**src/rtl/approx_log_divider_pipe.sv**
```systemverilog
// Mitchell log-domain approximate signed 8-bit divider, Q8.8 quotient.
// Three registered stages (log/LOD, log subtract, antilog) with a global stall.
module approx_log_divider_pipe #(
    parameter int TRUNC_W = 4
) (
    input  logic               clk,
    input  logic               rst,
    input  logic               in_valid,
    output logic               in_ready,
    input  logic signed [7:0]  A,
    input  logic signed [7:0]  B,
    output logic               out_valid,
    input  logic               out_ready,
    output logic [15:0]        quotient,
    output logic               dbz,
    output logic               sat
);

    localparam int F  = TRUNC_W - 1;   // fraction bits kept in the log word
    localparam int LW = F + 3;         // {k, x_t}
    localparam int DW = F + 4;         // signed log difference

    // Log word {k, x_t}: leading-one index plus truncated mantissa fraction.
    function automatic logic [LW-1:0] f_log(input logic [7:0] m);
        logic [2:0] k;
        k = 3'd0;
        for (int i = 0; i < 8; i++)
            if (m[i]) k = 3'(i);
        return {k, F'(8'(m << (3'd7 - k)) >> (7 - F))};
    endfunction

    logic w_en;
    assign w_en     = !out_valid || out_ready;
    assign in_ready = w_en;

    // ---------------- stage 1: sign, magnitude, LOD ----------------
    logic [7:0] w_abs_a, w_abs_b;
    assign w_abs_a = A[7] ? (~A + 8'd1) : A;
    assign w_abs_b = B[7] ? (~B + 8'd1) : B;

    logic          r1_vld, r1_sign, r1_za, r1_zb, r1_aneg;
    logic [LW-1:0] r1_la, r1_lb;

    always_ff @(posedge clk) begin
        if (rst) begin
            r1_vld  <= 1'b0;
            r1_sign <= 1'b0;
            r1_za   <= 1'b0;
            r1_zb   <= 1'b0;
            r1_aneg <= 1'b0;
            r1_la   <= '0;
            r1_lb   <= '0;
        end else if (w_en) begin
            r1_vld  <= in_valid;
            r1_sign <= A[7] ^ B[7];
            r1_za   <= (A == 8'sd0);
            r1_zb   <= (B == 8'sd0);
            r1_aneg <= A[7];
            r1_la   <= f_log(w_abs_a);
            r1_lb   <= f_log(w_abs_b);
        end
    end

    // ---------------- stage 2: log difference ----------------
    logic signed [DW-1:0] w_d;
    assign w_d = $signed({1'b0, r1_la}) - $signed({1'b0, r1_lb});

    logic                 r2_vld, r2_sign, r2_za, r2_zb, r2_aneg;
    logic signed [DW-1:0] r2_d;

    always_ff @(posedge clk) begin
        if (rst) begin
            r2_vld  <= 1'b0;
            r2_sign <= 1'b0;
            r2_za   <= 1'b0;
            r2_zb   <= 1'b0;
            r2_aneg <= 1'b0;
            r2_d    <= '0;
        end else if (w_en) begin
            r2_vld  <= r1_vld;
            r2_sign <= r1_sign;
            r2_za   <= r1_za;
            r2_zb   <= r1_zb;
            r2_aneg <= r1_aneg;
            r2_d    <= w_d;
        end
    end

    // ---------------- stage 3: antilog, saturation, specials ----------------
    // Upper 4 bits of d are floor(d) in two's complement; low F bits are frac(d).
    logic signed [4:0] w_shamt;
    logic [3:0]        w_lsh, w_rsh;
    logic [23:0]       w_man, w_mag;
    logic [15:0]       w_q;
    logic              w_dbz, w_sat;

    assign w_shamt = 5'({r2_d[DW-1], r2_d[DW-1:F]} + 5'd8 - 5'(F));
    assign w_lsh   = w_shamt[3:0];
    assign w_rsh   = 4'(-w_shamt);
    assign w_man   = 24'({1'b1, r2_d[F-1:0]});
    assign w_mag   = w_shamt[4] ? (w_man >> w_rsh) : (w_man << w_lsh);

    always_comb begin
        w_q   = '0;
        w_dbz = 1'b0;
        w_sat = 1'b0;
        if (r2_zb) begin
            w_dbz = 1'b1;
            w_q   = r2_aneg ? 16'h8000 : 16'h7FFF;
        end else if (r2_za) begin
            w_q   = '0;
        end else if (!r2_sign && w_mag > 24'd32767) begin
            w_q   = 16'h7FFF;
            w_sat = 1'b1;
        end else if (r2_sign && w_mag > 24'd32768) begin
            w_q   = 16'h8000;
            w_sat = 1'b1;
        end else begin
            w_q   = r2_sign ? (~w_mag[15:0] + 16'd1) : w_mag[15:0];
        end
    end

    logic        r3_vld, r3_dbz, r3_sat;
    logic [15:0] r3_q;

    always_ff @(posedge clk) begin
        if (rst) begin
            r3_vld <= 1'b0;
            r3_q   <= '0;
            r3_dbz <= 1'b0;
            r3_sat <= 1'b0;
        end else if (w_en) begin
            r3_vld <= r2_vld;
            r3_q   <= r2_vld ? w_q : 16'h0000;
            r3_dbz <= r2_vld & w_dbz;
            r3_sat <= r2_vld & w_sat;
        end
    end

    assign out_valid = r3_vld;
    assign quotient  = r3_q;
    assign dbz       = r3_dbz;
    assign sat       = r3_sat;

endmodule

```
**config.mk**
```make
export PLATFORM = asap7
export DESIGN_NAME = approx_log_divider_pipe
export DESIGN_NICKNAME = d
export VERILOG_FILES = /design/src/rtl/approx_log_divider_pipe.sv
export SDC_FILE = /design/constraint.sdc
export NUM_CORES = 1
export LEC_CHECK = 0
export ABC_AREA = 1
export BUFFER_PORTS_ARGS = -buffer_cell BUFx2_ASAP7_75t_R
export CAP_MARGIN = 20
export CELL_PAD_IN_SITES_DETAIL_PLACEMENT = 1
export CELL_PAD_IN_SITES_GLOBAL_PLACEMENT = 2
export CORE_AREA = 1 1 13.7 13.9
export CORNER = WC
export CTS_BUF_LIST = BUFx2_ASAP7_75t_R BUFx4_ASAP7_75t_R BUFx8_ASAP7_75t_R
export DETAILED_ROUTE_END_ITERATION = 10
export DIE_AREA = 0 0 14.7 14.9
export HOLD_SLACK_MARGIN = 8.0
export PLACE_DENSITY_LB_ADDON = 0.1
export REMOVE_ABC_BUFFERS = 1
export SLEW_MARGIN = 20
export SYNTH_ARGS = -nofsm -noshare
export SYNTH_HDL_FRONTEND = slang
export SYNTH_SLANG_ARGS = --single-unit
export TNS_END_PERCENT = 20
```
**constraint.sdc**
```tcl
# times in ps, capacitances in fF
create_clock -name clk -period 555 [get_ports clk]
set_input_delay 0 -clock clk [delete_from_list [all_inputs] [get_ports clk]]
set_output_delay 0 -clock clk [all_outputs]
set_load 10 [all_outputs]
```
==> impl_metrics.sql, run 1 <==
INSERT INTO impl_metrics (metric_group, metric, value, unit) VALUES
('logic_synthesis', 'post_synth_main_area_contributors', 'DFFHQNx1 (23%), OAI21x1 (9.9%), AOI21x1 (9.7%)', ''),
('clock_network', 'cts.sinks', '48', ''),
('sta', 'post-route-worst-setup-slack', '5.47', 'ps'),
('global_routing', 'global_route.usage.total', '0.0738', ''),
('clock_network', 'clock_tree_from_tritoncts', 'built', ''),
('pwr', 'leakagePower', '845', 'nW'),
('critical_path', 'critical_path_class', 'flip-flop to flip-flop', ''),
('floorplanning', 'start_util', '0.382', ''),
('final_layout', 'finish.utilization', '0.448', ''),
('floorplanning', 'placement_rows', '47', ''),
('logic_synthesis', 'synth-main-ff-cell', 'DFFHQNx1', ''),
('hold_path', 'hold_path.class', 'input port to flip-flop', ''),
('sta', 'rsz0062_at_grt', 'true', ''),
('critical_path', 'critical_path_capture_point_type', 'flip-flop', ''),
('final_layout', 'area_growth_syn_to_layout', '17.3', '%'),
('pwr', 'irDropWorstVdd', '0.00117', 'V'),
('logic_synthesis', 'synth-seq-area-share', '0.229', ''),
('critical_path', 'regToRegStartpoint', 'r2_d[3]', ''),
('sta', 'report.final.hold_viol_count', '0', ''),
('sta', 'final_max_slew_viols', '0', ''),
('route', 'drt_iter0_drc', '42', ''),
('placement', 'hpwlAfterDp', '1.02', 'mm'),
('logic_synthesis', 'post-synth-top-area-cell', 'DFFHQNx1', ''),
('logic_synthesis', 'synth.ff_latch_count', '48', ''),
('final_layout', 'commonest_cells_after_routing_fill_and_taps_aside', 'BUFx2 (104), INVx1 (91), OAI21x1 (52)', ''),
('floorplanning', 'die-area', '219', 'um2'),
('route', 'firstDrtPassIters', '2', ''),
('logic_synthesis', 'syn_area_per_cell', '0.112', 'um2'),
('route', 'vias', '4498', ''),
('critical_path', 'critical_path.startpoint', 'r2_d[3]', ''),
('floorplanning', 'core_region_area', '160', 'um2'),
('sta', 'slew_at_the_pin_closest_to_its_max_slew_limit', '214', 'ps'),
('final_layout', 'final_cells', '738', ''),
('clock_network', 'ctsLongestPathBuffers', '2', ''),
('critical_path', 'arrival', '618', 'ps'),
('final_layout', 'drive_above_1_share', '0.360', ''),
('sta', 'slew_headroom', '0.330', ''),
('route', 'avgViaCountPerCell', '6.09', ''),
('logic_synthesis', 'yosys.area.top_type_share', '0.229', ''),
('critical_path', 'crit_fanout', '7', ''),
('route', 'drt-wirelength-per-cell', '1.71', 'um'),
('logic_synthesis', 'synthesis.yosys.warnings', '1', ''),
('clock_network', 'cts.reportedPaths.clkPinSlew', '45', 'ps'),
('floorplanning', 'ios', '40', ''),
('pwr', 'power_density', '5910', 'mW/mm2'),
('floorplanning', 'die_extent_in_y', '14.9', 'um'),
('final_layout', 'final_net_count', '668', ''),
('clock_network', 'clk_tree_root_cell', 'BUFx4', ''),
('placement', 'place_inst', '688', ''),
('route', 'count_of_antenna_violating_nets_left_after_detailed_routing', '0', ''),
('clock_network', 'clkLatencyLatePin', '88', 'ps'),
('clock_network', 'tritoncts.num_buffers', '5', ''),
('sta', 'finalClockSkew', '6.38', 'ps'),
('final_layout', 'final_common_cell', 'BUFx2', ''),
('critical_path', 'timing.critical_path.required', '623', 'ps'),
('hold_path', 'hp-start', 'A[6]', ''),
('sta', 'fin_crit_sh', '0.990', ''),
('global_routing', 'grt_pass1_vias', '4595', ''),
('route', 'drc_errors', '0', ''),
('pwr', 'finalPower', '0.424', 'mW'),
('logic_synthesis', 'asr_flop_ratio_synth', '0', ''),
('placement', 'dpl_worst_slack', '-10.7', 'ps'),
('route', 'wl_final', '1.26', 'mm'),
('placement', 'routabilityCongestion', '0.538', ''),
('floorplanning', 'floorplan.die.width', '14.7', 'um'),
('global_routing', 'grt_first_pass_wirelength', '2.13', 'mm'),
('final_layout', 'antennaDiodeCount', '0', ''),
('sta', 'max_freq', '1820', 'MHz'),
('sta', 'setup_violations', '0', ''),
('clock_network', 'htreeDepth', '2', ''),
('critical_path', 'cp-start-kind', 'flip-flop', ''),
('logic_synthesis', 'ys_types', '39', ''),
('global_routing', 'grt_start_max_net_pins', '42', ''),
('global_routing', 'grt_remaining_overflow', '0', ''),
('sta', 'fin_crit', '550', 'ps'),
('outcome', 'status', 'finished clean', ''),
('placement', 'portBuffers', '39', ''),
('flow_run', 'cap_violations', '0', ''),
('logic_synthesis', 'area_of_the_mapped_netlist', '61.2', 'um2'),
('logic_synthesis', 'syn_inst', '545', '');
[path summary, 6_finish.rpt]
kind / endpoint / slack, ps / cells past startpoint
worst max-delay path: quotient[14] / 5 / 14
worst min-delay path: r1_za / 11 / 5
worst max register to register: quotient[14] / 5 / 14
worst min register to register: r2_za / 79 / 1
[repair_timing]
action | in CTS | in global routing
hold endpoints to repair | 14 | 0
endpoints found under the setup margin | 6 | 14
pin swaps | 4 | 34
setup buffers | 1 | 23
hold buffers | 18 | 0
gates resized for setup | 4 | 7
[critical path, cell delays in order (launching register included)]
cell	delay, ps
DFFHQNx1	104
BUFx6f	45
XNOR2x2	51
OAI21x1	29
BUFx3	36
OAI21x1	25
NAND2x2	31
NAND2x2	27
NOR2x2	28
NAND2x2	29
OAI21x1	24
AND2x4	41
OAI21x1	20
NAND2x1	18
AOI21x1	19
[per-stage QoR]
stage	cell area (um2)	hold slack, ps	TNS, ps
after floorplan	58.8	-8.68	-4585
after global placement	67.2	66.2	-7.02
after detailed placement	67.4	66.5	-18.4
after CTS	69.7	10.3	-0.541
after global routing	71.8	11.1	-121
final	71.8	11.5	0
[synthesized netlist by cell type (all sizes together), types with 2 or more instances]
| master | n |
|---|---|
| NOR2 | 58 |
| DFFHQN | 48 |
| AND2 | 20 |
| OA211 | 4 |
| OR2 | 2 |
| AND4 | 3 |
| FA | 5 |
| XNOR2 | 4 |
| OAI21 | 52 |
| OA21 | 34 |
| AOI21 | 51 |
| NAND2 | 51 |
| OR3 | 2 |
| AO21 | 38 |
| AOI221 | 4 |
| XOR2 | 17 |
| AND3 | 12 |
| NAND3 | 6 |
| BUF | 28 |
| INV | 99 |
| AO22 | 2 |
[flip-flops by register name (all words and copies together), names as in the netlist]
register / count
r2_za: 1
r1_la: 6
r1_za: 1
r2_vld: 1
r1_zb: 1
r1_vld: 1
r2_aneg: 1
r2_d: 7
out_valid: 1
sat: 1
r2_zb: 1
r1_aneg: 1
quotient: 16
r1_lb: 6
r1_sign: 1
dbz: 1
r2_sign: 1
[metal layers]
layer  global-route usage  vias up  wire [um]
M4                 0.0162       29         39
M3                  0.161       78        680
M6                      0        0          0
M5                 0.0179        0         26
M1                      -     1924          -
M2                  0.160     2467        517
M7                      0        -          0
[final cells by class]
| class | instances | area [um2] |
|---|---|---|
| Sequential cell | 48 | 14.0 |
| Inverter | 99 | 4.48 |
| Fill cell | 1142 | 88.5 |
| Timing Repair Buffer | 119 | 9.21 |
| Clock buffer | 5 | 0.510 |
| Tap cell | 94 | 2.74 |
| Multi-Input combinational cell | 370 | 40.6 |
| Clock inverter | 3 | 0.277 |
[logic make-up (layout without fill, tap and decap cells)]
kind of cell / after synthesis / in the layout / synth area share
flops: 48 / 48 / 0.229
buf+inv: 127 / 226 / 0.112
fa+ha+maj: 5 / 5 / 0.0167
simple gates: 156 / 156 / 0.247
xor+xnor: 21 / 21 / 0.0555
compound gates: 188 / 188 / 0.340
[report_power, final]
group          internal, mW  leakage [nW]  switching, mW  total [mW]
combinational         0.119           702          0.161       0.281
sequential           0.0917           130        0.00638      0.0982
clock                0.0154          12.8         0.0294      0.0447
Power figures use the tool's default switching activity.
==> inputs of run 2 (changes only) <==
--- a/config.mk
+++ b/config.mk
@@ -13,6 +13,7 @@
 export CORE_AREA = 1 1 13.7 13.9
 export CORNER = WC
 export CTS_BUF_LIST = BUFx2_ASAP7_75t_R BUFx4_ASAP7_75t_R BUFx8_ASAP7_75t_R
+export CTS_CLUSTER_SIZE = 25
 export DETAILED_ROUTE_END_ITERATION = 10
 export DIE_AREA = 0 0 14.7 14.9
 export HOLD_SLACK_MARGIN = 8.0
==> constraint.sdc (replaced) <==
# times in ps, capacitances in fF
create_clock -name clk -period 555 [get_ports clk]
set_input_delay 111 -clock clk [delete_from_list [all_inputs] [get_ports clk]]
set_output_delay 111 -clock clk [all_outputs]
set_load 10 [all_outputs]
==> run 2 against run 1 <==
  * Clock-buffer cell count rose by 1
  * Worst setup slack improved by 0.17 ps
  * Via count is 1.1% lower
  * Clock skew is 0.44 ps higher
  * Core utilization down 1.1 points
  * Global-route usage is essentially flat
  * Non-clock buffer count fell by 25
  * Largest cell class unchanged
  * Cell count shrank 3.4%
  * Sequential share of layout area rose by 0.50 points
==> impl_metrics.sql, run 2 (same netlist as run 1, synthesis figures left out) <==
INSERT INTO impl_metrics (metric_group, metric, value, unit) VALUES
('global_routing', 'grt_start_max_net_pins', '49', ''),
('final_layout', 'commonest_cells_after_routing_fill_and_taps_aside', 'INVx1 (91), BUFx2 (82), NOR2x1 (52), OAI21x1 (52), AOI21x1 (51)', ''),
('route', 'wl_final', '1.26', 'mm'),
('final_layout', 'finish.instance_area', '70.0', 'um2'),
('global_routing', 'grt_pass1_vias', '4426', ''),
('placement', 'place_inst', '693', ''),
('floorplanning', 'ios', '40', ''),
('hold_path', 'hold_path.class', 'input port to flip-flop', ''),
('sta', 'final_max_slew_viols', '0', ''),
('floorplanning', 'die_extent_in_y', '14.9', 'um'),
('sta', 'slew_at_the_pin_closest_to_its_max_slew_limit', '235', 'ps'),
('placement', 'placement.cell_area', '67.7', 'um2'),
('global_routing', 'grt_first_pass_wirelength', '2.09', 'mm'),
('pwr', 'power_density', '5910', 'mW/mm2'),
('sta', 'rsz0062_at_grt', 'true', ''),
('route', 'drt_iter0_drc', '74', ''),
('clock_network', 'ctsLongestPathBuffers', '2', ''),
('hold_path', 'whs_path_depth', '3', ''),
('critical_path', 'critical_path_class', 'flip-flop to flip-flop', ''),
('pwr', 'leakagePower', '819', 'nW'),
('clock_network', 'clock_tree_from_tritoncts', 'built', ''),
('critical_path', 'r2r_cells', '12', ''),
('sta', 'fin_crit_sh', '0.990', ''),
('outcome', 'status', 'finished clean', ''),
('sta', 'finalClockSkew', '6.82', 'ps'),
('clock_network', 'cts-hold-fix-buffers', '0', ''),
('route', 'drt-wirelength-per-cell', '1.77', 'um'),
('critical_path', 'arrival', '615', 'ps'),
('pwr', 'irDropWorstVdd', '0.00142', 'V'),
('route', 'firstDrtPassIters', '4', ''),
('final_layout', 'final_net_count', '643', ''),
('final_layout', 'drive_above_1_share', '0.339', ''),
('sta', 'report.final.hold_viol_count', '0', ''),
('critical_path', 'timing.critical_path.required', '621', 'ps'),
('clock_network', 'htreeDepth', '2', ''),
('placement', 'routabilityCongestion', '0.539', ''),
('clock_network', 'cts.sinks', '48', ''),
('global_routing', 'grt_remaining_overflow', '0', ''),
('critical_path', 'critical_path_capture_point_type', 'flip-flop', ''),
('route', 'drc_errors', '0', ''),
('global_routing', 'global_route.usage.total', '0.0737', ''),
('sta', 'slew_headroom', '0.265', ''),
('floorplanning', 'start_util', '0.382', ''),
('floorplanning', 'placement_rows', '47', ''),
('clock_network', 'tritoncts.num_buffers', '5', ''),
('sta', 'setup_violations', '0', ''),
('placement', 'hpwlAfterDp', '1.02', 'mm'),
('floorplanning', 'core_region_area', '160', 'um2'),
('final_layout', 'fill_cells', '1140', ''),
('sta', 'fin_crit', '549', 'ps'),
('flow_run', 'cap_violations', '0', ''),
('floorplanning', 'die-area', '219', 'um2'),
('final_layout', 'final_common_cell', 'INVx1', ''),
('floorplanning', 'floorplan.die.width', '14.7', 'um'),
('final_layout', 'largest_register_ffs', '16', ''),
('sta', 'max_freq', '1820', 'MHz'),
('clock_network', 'clkLatencyLatePin', '88', 'ps'),
('critical_path', 'crit_fanout', '8', ''),
('final_layout', 'area_growth_syn_to_layout', '14.4', '%'),
('clock_network', 'cts.reportedPaths.clkPinSlew', '44', 'ps'),
('route', 'avgViaCountPerCell', '6.24', ''),
('placement', 'portBuffers', '39', ''),
('critical_path', 'cp-start-kind', 'flip-flop', ''),
('clock_network', 'clk_tree_root_cell', 'BUFx4', ''),
('final_layout', 'antennaDiodeCount', '0', ''),
('route', 'count_of_antenna_violating_nets_left_after_detailed_routing', '0', ''),
('final_layout', 'final_cells', '713', ''),
('route', 'vias', '4449', '');
[run 2: changes by cell type in the layout (fill, tap and decap cells not counted), moves of 2 or more]
cell,change
BUFx2,-22
NOR2x2,-2
NOR2x1,+2
BUFx3,-2
NAND2x1,-3
NAND2x2,+3
INVx5,-2
[run 2: worst paths after layout]
check                                     to      from  slack (ps)
worst max-delay path            quotient[14]   r2_d[3]           6
worst min-delay path                  r1_vld  in_valid          77
worst max register to register  quotient[14]   r2_d[3]           6
worst min register to register         r2_za     r1_za          79
[run 2: repair_timing]
action	CTS	global route
pin swaps	3	25
setup buffers	0	12
endpoints found under the setup margin	7	15
gates resized for setup	4	12
[run 2: stage by stage]
step	util	worst slack [ps]	TNS [ps]	hold WS (ps)	power, mW
3_5_place_dp	0.422	-7.01	-16.4	79.5	0.357
5_1_grt	0.437	-11.4	-83.4	68.7	0.433
3_3_place_gp	0.422	-1.36	-1.36	78.0	0.356
4_1_cts	0.428	-4.71	-9.45	73.7	0.404
6_report	0.437	5.64	0	76.7	0.414
2_1_floorplan	-	-232	-5344	75.5	0.311
[run 2: area by class of cell]
cell class,instances,area [um2],share of cell area
tap,94,2.74,0.0392
clock inverter,2,0.175,0.00250
clock buffer,6,0.685,0.00979
inverter,99,4.46,0.0637
sequential,48,14.0,0.200
multi-input combinational,370,40.6,0.581
timing repair buffer,94,7.29,0.104
[run 2: where the power goes]
| group | internal [mW] | switching [mW] | total (mW) |
|---|---|---|---|
| clock | 0.0190 | 0.0282 | 0.0472 |
| sequential | 0.0917 | 0.00639 | 0.0982 |
| combinational | 0.110 | 0.158 | 0.268 |
| total | 0.221 | 0.192 | 0.414 |
[run 2: worst max-delay path, stage by stage, from the launching register on]
cell and delay (ps):
DFFHQNx1 102, BUFx6f 45, OAI21x1 27, XOR2x2 86, AOI21x1 49, NAND2x2 40
NOR2x2 31, NAND2x2 25, OAI21x1 22, AND2x4 42, OAI21x1 20, NAND2x1 18
AOI21x1 20
[run 2: per-layer routing]
metal | up-vias | track usage | wire, um | part of all wire
M4 | 28 | 0.0189 | 48 | 0.038
M6 | 0 | 0 | 0 | 0
M2 | 2455 | 0.158 | 504 | 0.40
M1 | 1876 | - | - | -
M5 | 0 | 0.0190 | 29 | 0.023
M7 | - | 0 | 0 | 0
M3 | 90 | 0.159 | 683 | 0.54
==> inputs of run 3 (changes only) <==
--- a/config.mk
+++ b/config.mk
@@ -10,13 +10,14 @@
 export CAP_MARGIN = 20
 export CELL_PAD_IN_SITES_DETAIL_PLACEMENT = 1
 export CELL_PAD_IN_SITES_GLOBAL_PLACEMENT = 2
-export CORE_AREA = 1 1 13.7 13.9
+export CORE_AREA = 1 1 13.2 13.4
 export CORNER = WC
 export CTS_BUF_LIST = BUFx2_ASAP7_75t_R BUFx4_ASAP7_75t_R BUFx8_ASAP7_75t_R
 export CTS_CLUSTER_SIZE = 25
 export DETAILED_ROUTE_END_ITERATION = 10
-export DIE_AREA = 0 0 14.7 14.9
+export DIE_AREA = 0 0 14.2 14.4
 export HOLD_SLACK_MARGIN = 8.0
+export MAX_ROUTING_LAYER = M5
 export PLACE_DENSITY_LB_ADDON = 0.1
 export REMOVE_ABC_BUFFERS = 1
 export SLEW_MARGIN = 20
==> constraint.sdc (replaced) <==
# times in ps, capacitances in fF
create_clock -name clk -period 682 [get_ports clk]
set_input_delay 136.4 -clock clk [delete_from_list [all_inputs] [get_ports clk]]
set_output_delay 136.4 -clock clk [all_outputs]
set_load 10 [all_outputs]
==> run 3 against run 2 <==
  * Wire length shrank 7.5%
  * Cell count shrank 6.6%
  * Total power shrank 25%
  * Global-route usage grew 2.4 points
  * Clock-buffer cell count shrank 1
  * Sequential power shrank 19%
  * Worst hold slack gained 1.3 ps
  * Die area shrank 6.6%
  * Non-clock buffer count shrank 43
  * Final area shrank 5.4%
  * First-iteration DRC count shrank 31%
  * Sequential share of layout area grew 1.1 points
  * Critical path type unchanged
==> impl_metrics.sql, run 3 (same netlist as run 1, synthesis figures left out) <==
INSERT INTO impl_metrics (metric_group, metric, value, unit) VALUES
('global_routing', 'grt_remaining_overflow', '0', ''),
('route', 'drt_iter0_drc', '51', ''),
('route', 'firstDrtPassIters', '3', ''),
('clock_network', 'clk_tree_root_cell', 'BUFx4', ''),
('flow_run', 'cap_violations', '0', ''),
('placement', 'routabilityCongestion', '0.558', ''),
('route', 'wl_final', '1.17', 'mm'),
('floorplanning', 'die-area', '204', 'um2'),
('critical_path', 'critical_path_class', 'flip-flop to flip-flop', ''),
('floorplanning', 'die_extent_in_y', '14.4', 'um'),
('sta', 'final_max_slew_viols', '0', ''),
('global_routing', 'use_m2', '0.161', ''),
('placement', 'placement.cell_area', '65.3', 'um2'),
('critical_path', 'r2r_cells', '14', ''),
('sta', 'slew_headroom', '0.391', ''),
('route', 'count_of_antenna_violating_nets_left_after_detailed_routing', '0', ''),
('floorplanning', 'start_util', '0.415', ''),
('placement', 'dpl_worst_slack', '69.0', 'ps'),
('global_routing', 'global_route.usage.total', '0.0975', ''),
('final_layout', 'finish.instance_area', '66.2', 'um2'),
('critical_path', 'timing.critical_path.required', '749', 'ps'),
('critical_path', 'critical_path_capture_point_type', 'flip-flop', ''),
('route', 'drt-wirelength-per-cell', '1.76', 'um'),
('clock_network', 'htreeDepth', '2', ''),
('sta', 'finalClockSkew', '7.11', 'ps'),
('critical_path', 'critical_path.startpoint', 'r2_d[3]', ''),
('final_layout', 'final_net_count', '600', ''),
('placement', 'portBuffers', '39', ''),
('outcome', 'status', 'finished clean', ''),
('floorplanning', 'floorplan.die.width', '14.2', 'um'),
('sta', 'setup_violations', '0', ''),
('sta', 'max_freq', '1660', 'MHz'),
('global_routing', 'gr-usage-m3', '0.166', ''),
('sta', 'fin_crit', '602', 'ps'),
('pwr', 'power_density', '4680', 'mW/mm2'),
('hold_path', 'hp-start', 'r1_za', ''),
('pwr', 'leakagePower', '742', 'nW'),
('global_routing', 'globalRoutem4Util', '0.0160', ''),
('sta', 'fin_crit_sh', '0.883', ''),
('global_routing', 'grt_busiest_layer', 'M3', ''),
('clock_network', 'post_cts.resized_instances', '0', ''),
('critical_path', 'arrival', '669', 'ps'),
('clock_network', 'cts-hold-fix-buffers', '0', ''),
('clock_network', 'cts.repair_timing.setup_buffer_count', '0', ''),
('clock_network', 'clkLatencyLatePin', '89', 'ps'),
('clock_network', 'cts.reportedPaths.clkPinSlew', '47', 'ps'),
('sta', 'post-route-worst-setup-slack', '79.9', 'ps'),
('hold_path', 'whs_path_depth', '1', ''),
('clock_network', 'cts.sinks', '48', ''),
('route', 'drc_errors', '0', ''),
('final_layout', 'drive_above_1_share', '0.273', ''),
('floorplanning', 'placement_rows', '45', ''),
('sta', 'slew_at_the_pin_closest_to_its_max_slew_limit', '195', 'ps'),
('final_layout', 'area_growth_syn_to_layout', '8.22', '%'),
('route', 'vias', '4185', ''),
('critical_path', 'cp-start-kind', 'flip-flop', ''),
('pwr', 'finalPower', '0.310', 'mW'),
('global_routing', 'grt_pass1_vias', '4374', ''),
('critical_path', 'regToRegStartpoint', 'r2_d[3]', ''),
('floorplanning', 'ios', '40', ''),
('clock_network', 'ctsLongestPathBuffers', '2', ''),
('final_layout', 'fill_cells', '1057', ''),
('critical_path', 'crit_fanout', '8', ''),
('hold_path', 'hold_path.class', 'flip-flop to flip-flop', ''),
('clock_network', 'tritoncts.num_buffers', '5', ''),
('sta', 'report.final.hold_viol_count', '0', ''),
('final_layout', 'antennaDiodeCount', '0', ''),
('sta', 'setup-tns-final', '0', 'ps'),
('route', 'avgViaCountPerCell', '6.28', ''),
('clock_network', 'clock_tree_from_tritoncts', 'built', ''),
('global_routing', 'grt_first_pass_wirelength', '2.00', 'mm'),
('placement', 'hpwlAfterDp', '960', 'um'),
('floorplanning', 'core_region_area', '148', 'um2'),
('final_layout', 'final_common_cell', 'INVx1', ''),
('global_routing', 'grt_start_max_net_pins', '42', ''),
('final_layout', 'largest_register_ffs', '16', ''),
('sta', 'rsz0062_at_grt', 'false', ''),
('final_layout', 'commonest_cells_after_routing_fill_and_taps_aside', 'INVx1 (94), NOR2x1 (53), OAI21x1 (52)', ''),
('pwr', 'irDropWorstVdd', '0.00128', 'V');
[run 3: final cells by class]
type	instances	area (um2)	area share
inverter	99	4.42	0.0667
clock inverter	3	0.467	0.00704
tap	90	2.62	0.0396
clock buffer	5	0.510	0.00770
timing repair buffer	51	3.86	0.0583
multi-input combinational	370	40.4	0.609
sequential	48	14.0	0.211
[run 3: power breakdown]
| group | switching (mW) | total (mW) | internal (mW) |
|---|---|---|---|
| sequential | 0.00488 | 0.0796 | 0.0746 |
| clock | 0.0237 | 0.0360 | 0.0124 |
| combinational | 0.122 | 0.194 | 0.0716 |
| total | 0.150 | 0.310 | 0.159 |
[run 3: worst paths after layout]
kind | slack (ps) | endpoint
max | 80 | quotient[9]
min | 78 | r2_za
max reg2reg | 80 | quotient[9]
min reg2reg | 78 | r2_za
[run 3: critical path, cell delays in order, from the launching register on]
cell	delay, ps
DFFHQNx1	99
BUFx2	62
INVx3	32
AND3x1	59
INVx1	30
AOI21x1	32
AOI21x1	35
INVx1	44
NOR2x2	33
NAND2x2	28
NOR2x1	22
AOI21x1	28
AND2x2	39
OAI21x1	15
AOI21x1	22
[run 3: metal layers]
| metal | vias to the layer above | wire length (um) | share of wire |
|---|---|---|---|
| M1 | 1788 | - | - |
| M2 | 2282 | 472 | 0.40 |
| M3 | 86 | 630 | 0.54 |
| M4 | 29 | 41 | 0.035 |
| M5 | 0 | 24 | 0.021 |
| M6 | 0 | 0 | 0 |
| M7 | - | 0 | 0 |
[run 3: stage by stage]
step	hold slack, ps	std cells	util
after global placement	77.8	656	0.440
after floorplan	75.5	517	-
after CTS	79.3	666	0.449
after global routing	82.5	666	0.449
final	78.0	666	0.449
after detailed placement	78.9	658	0.442
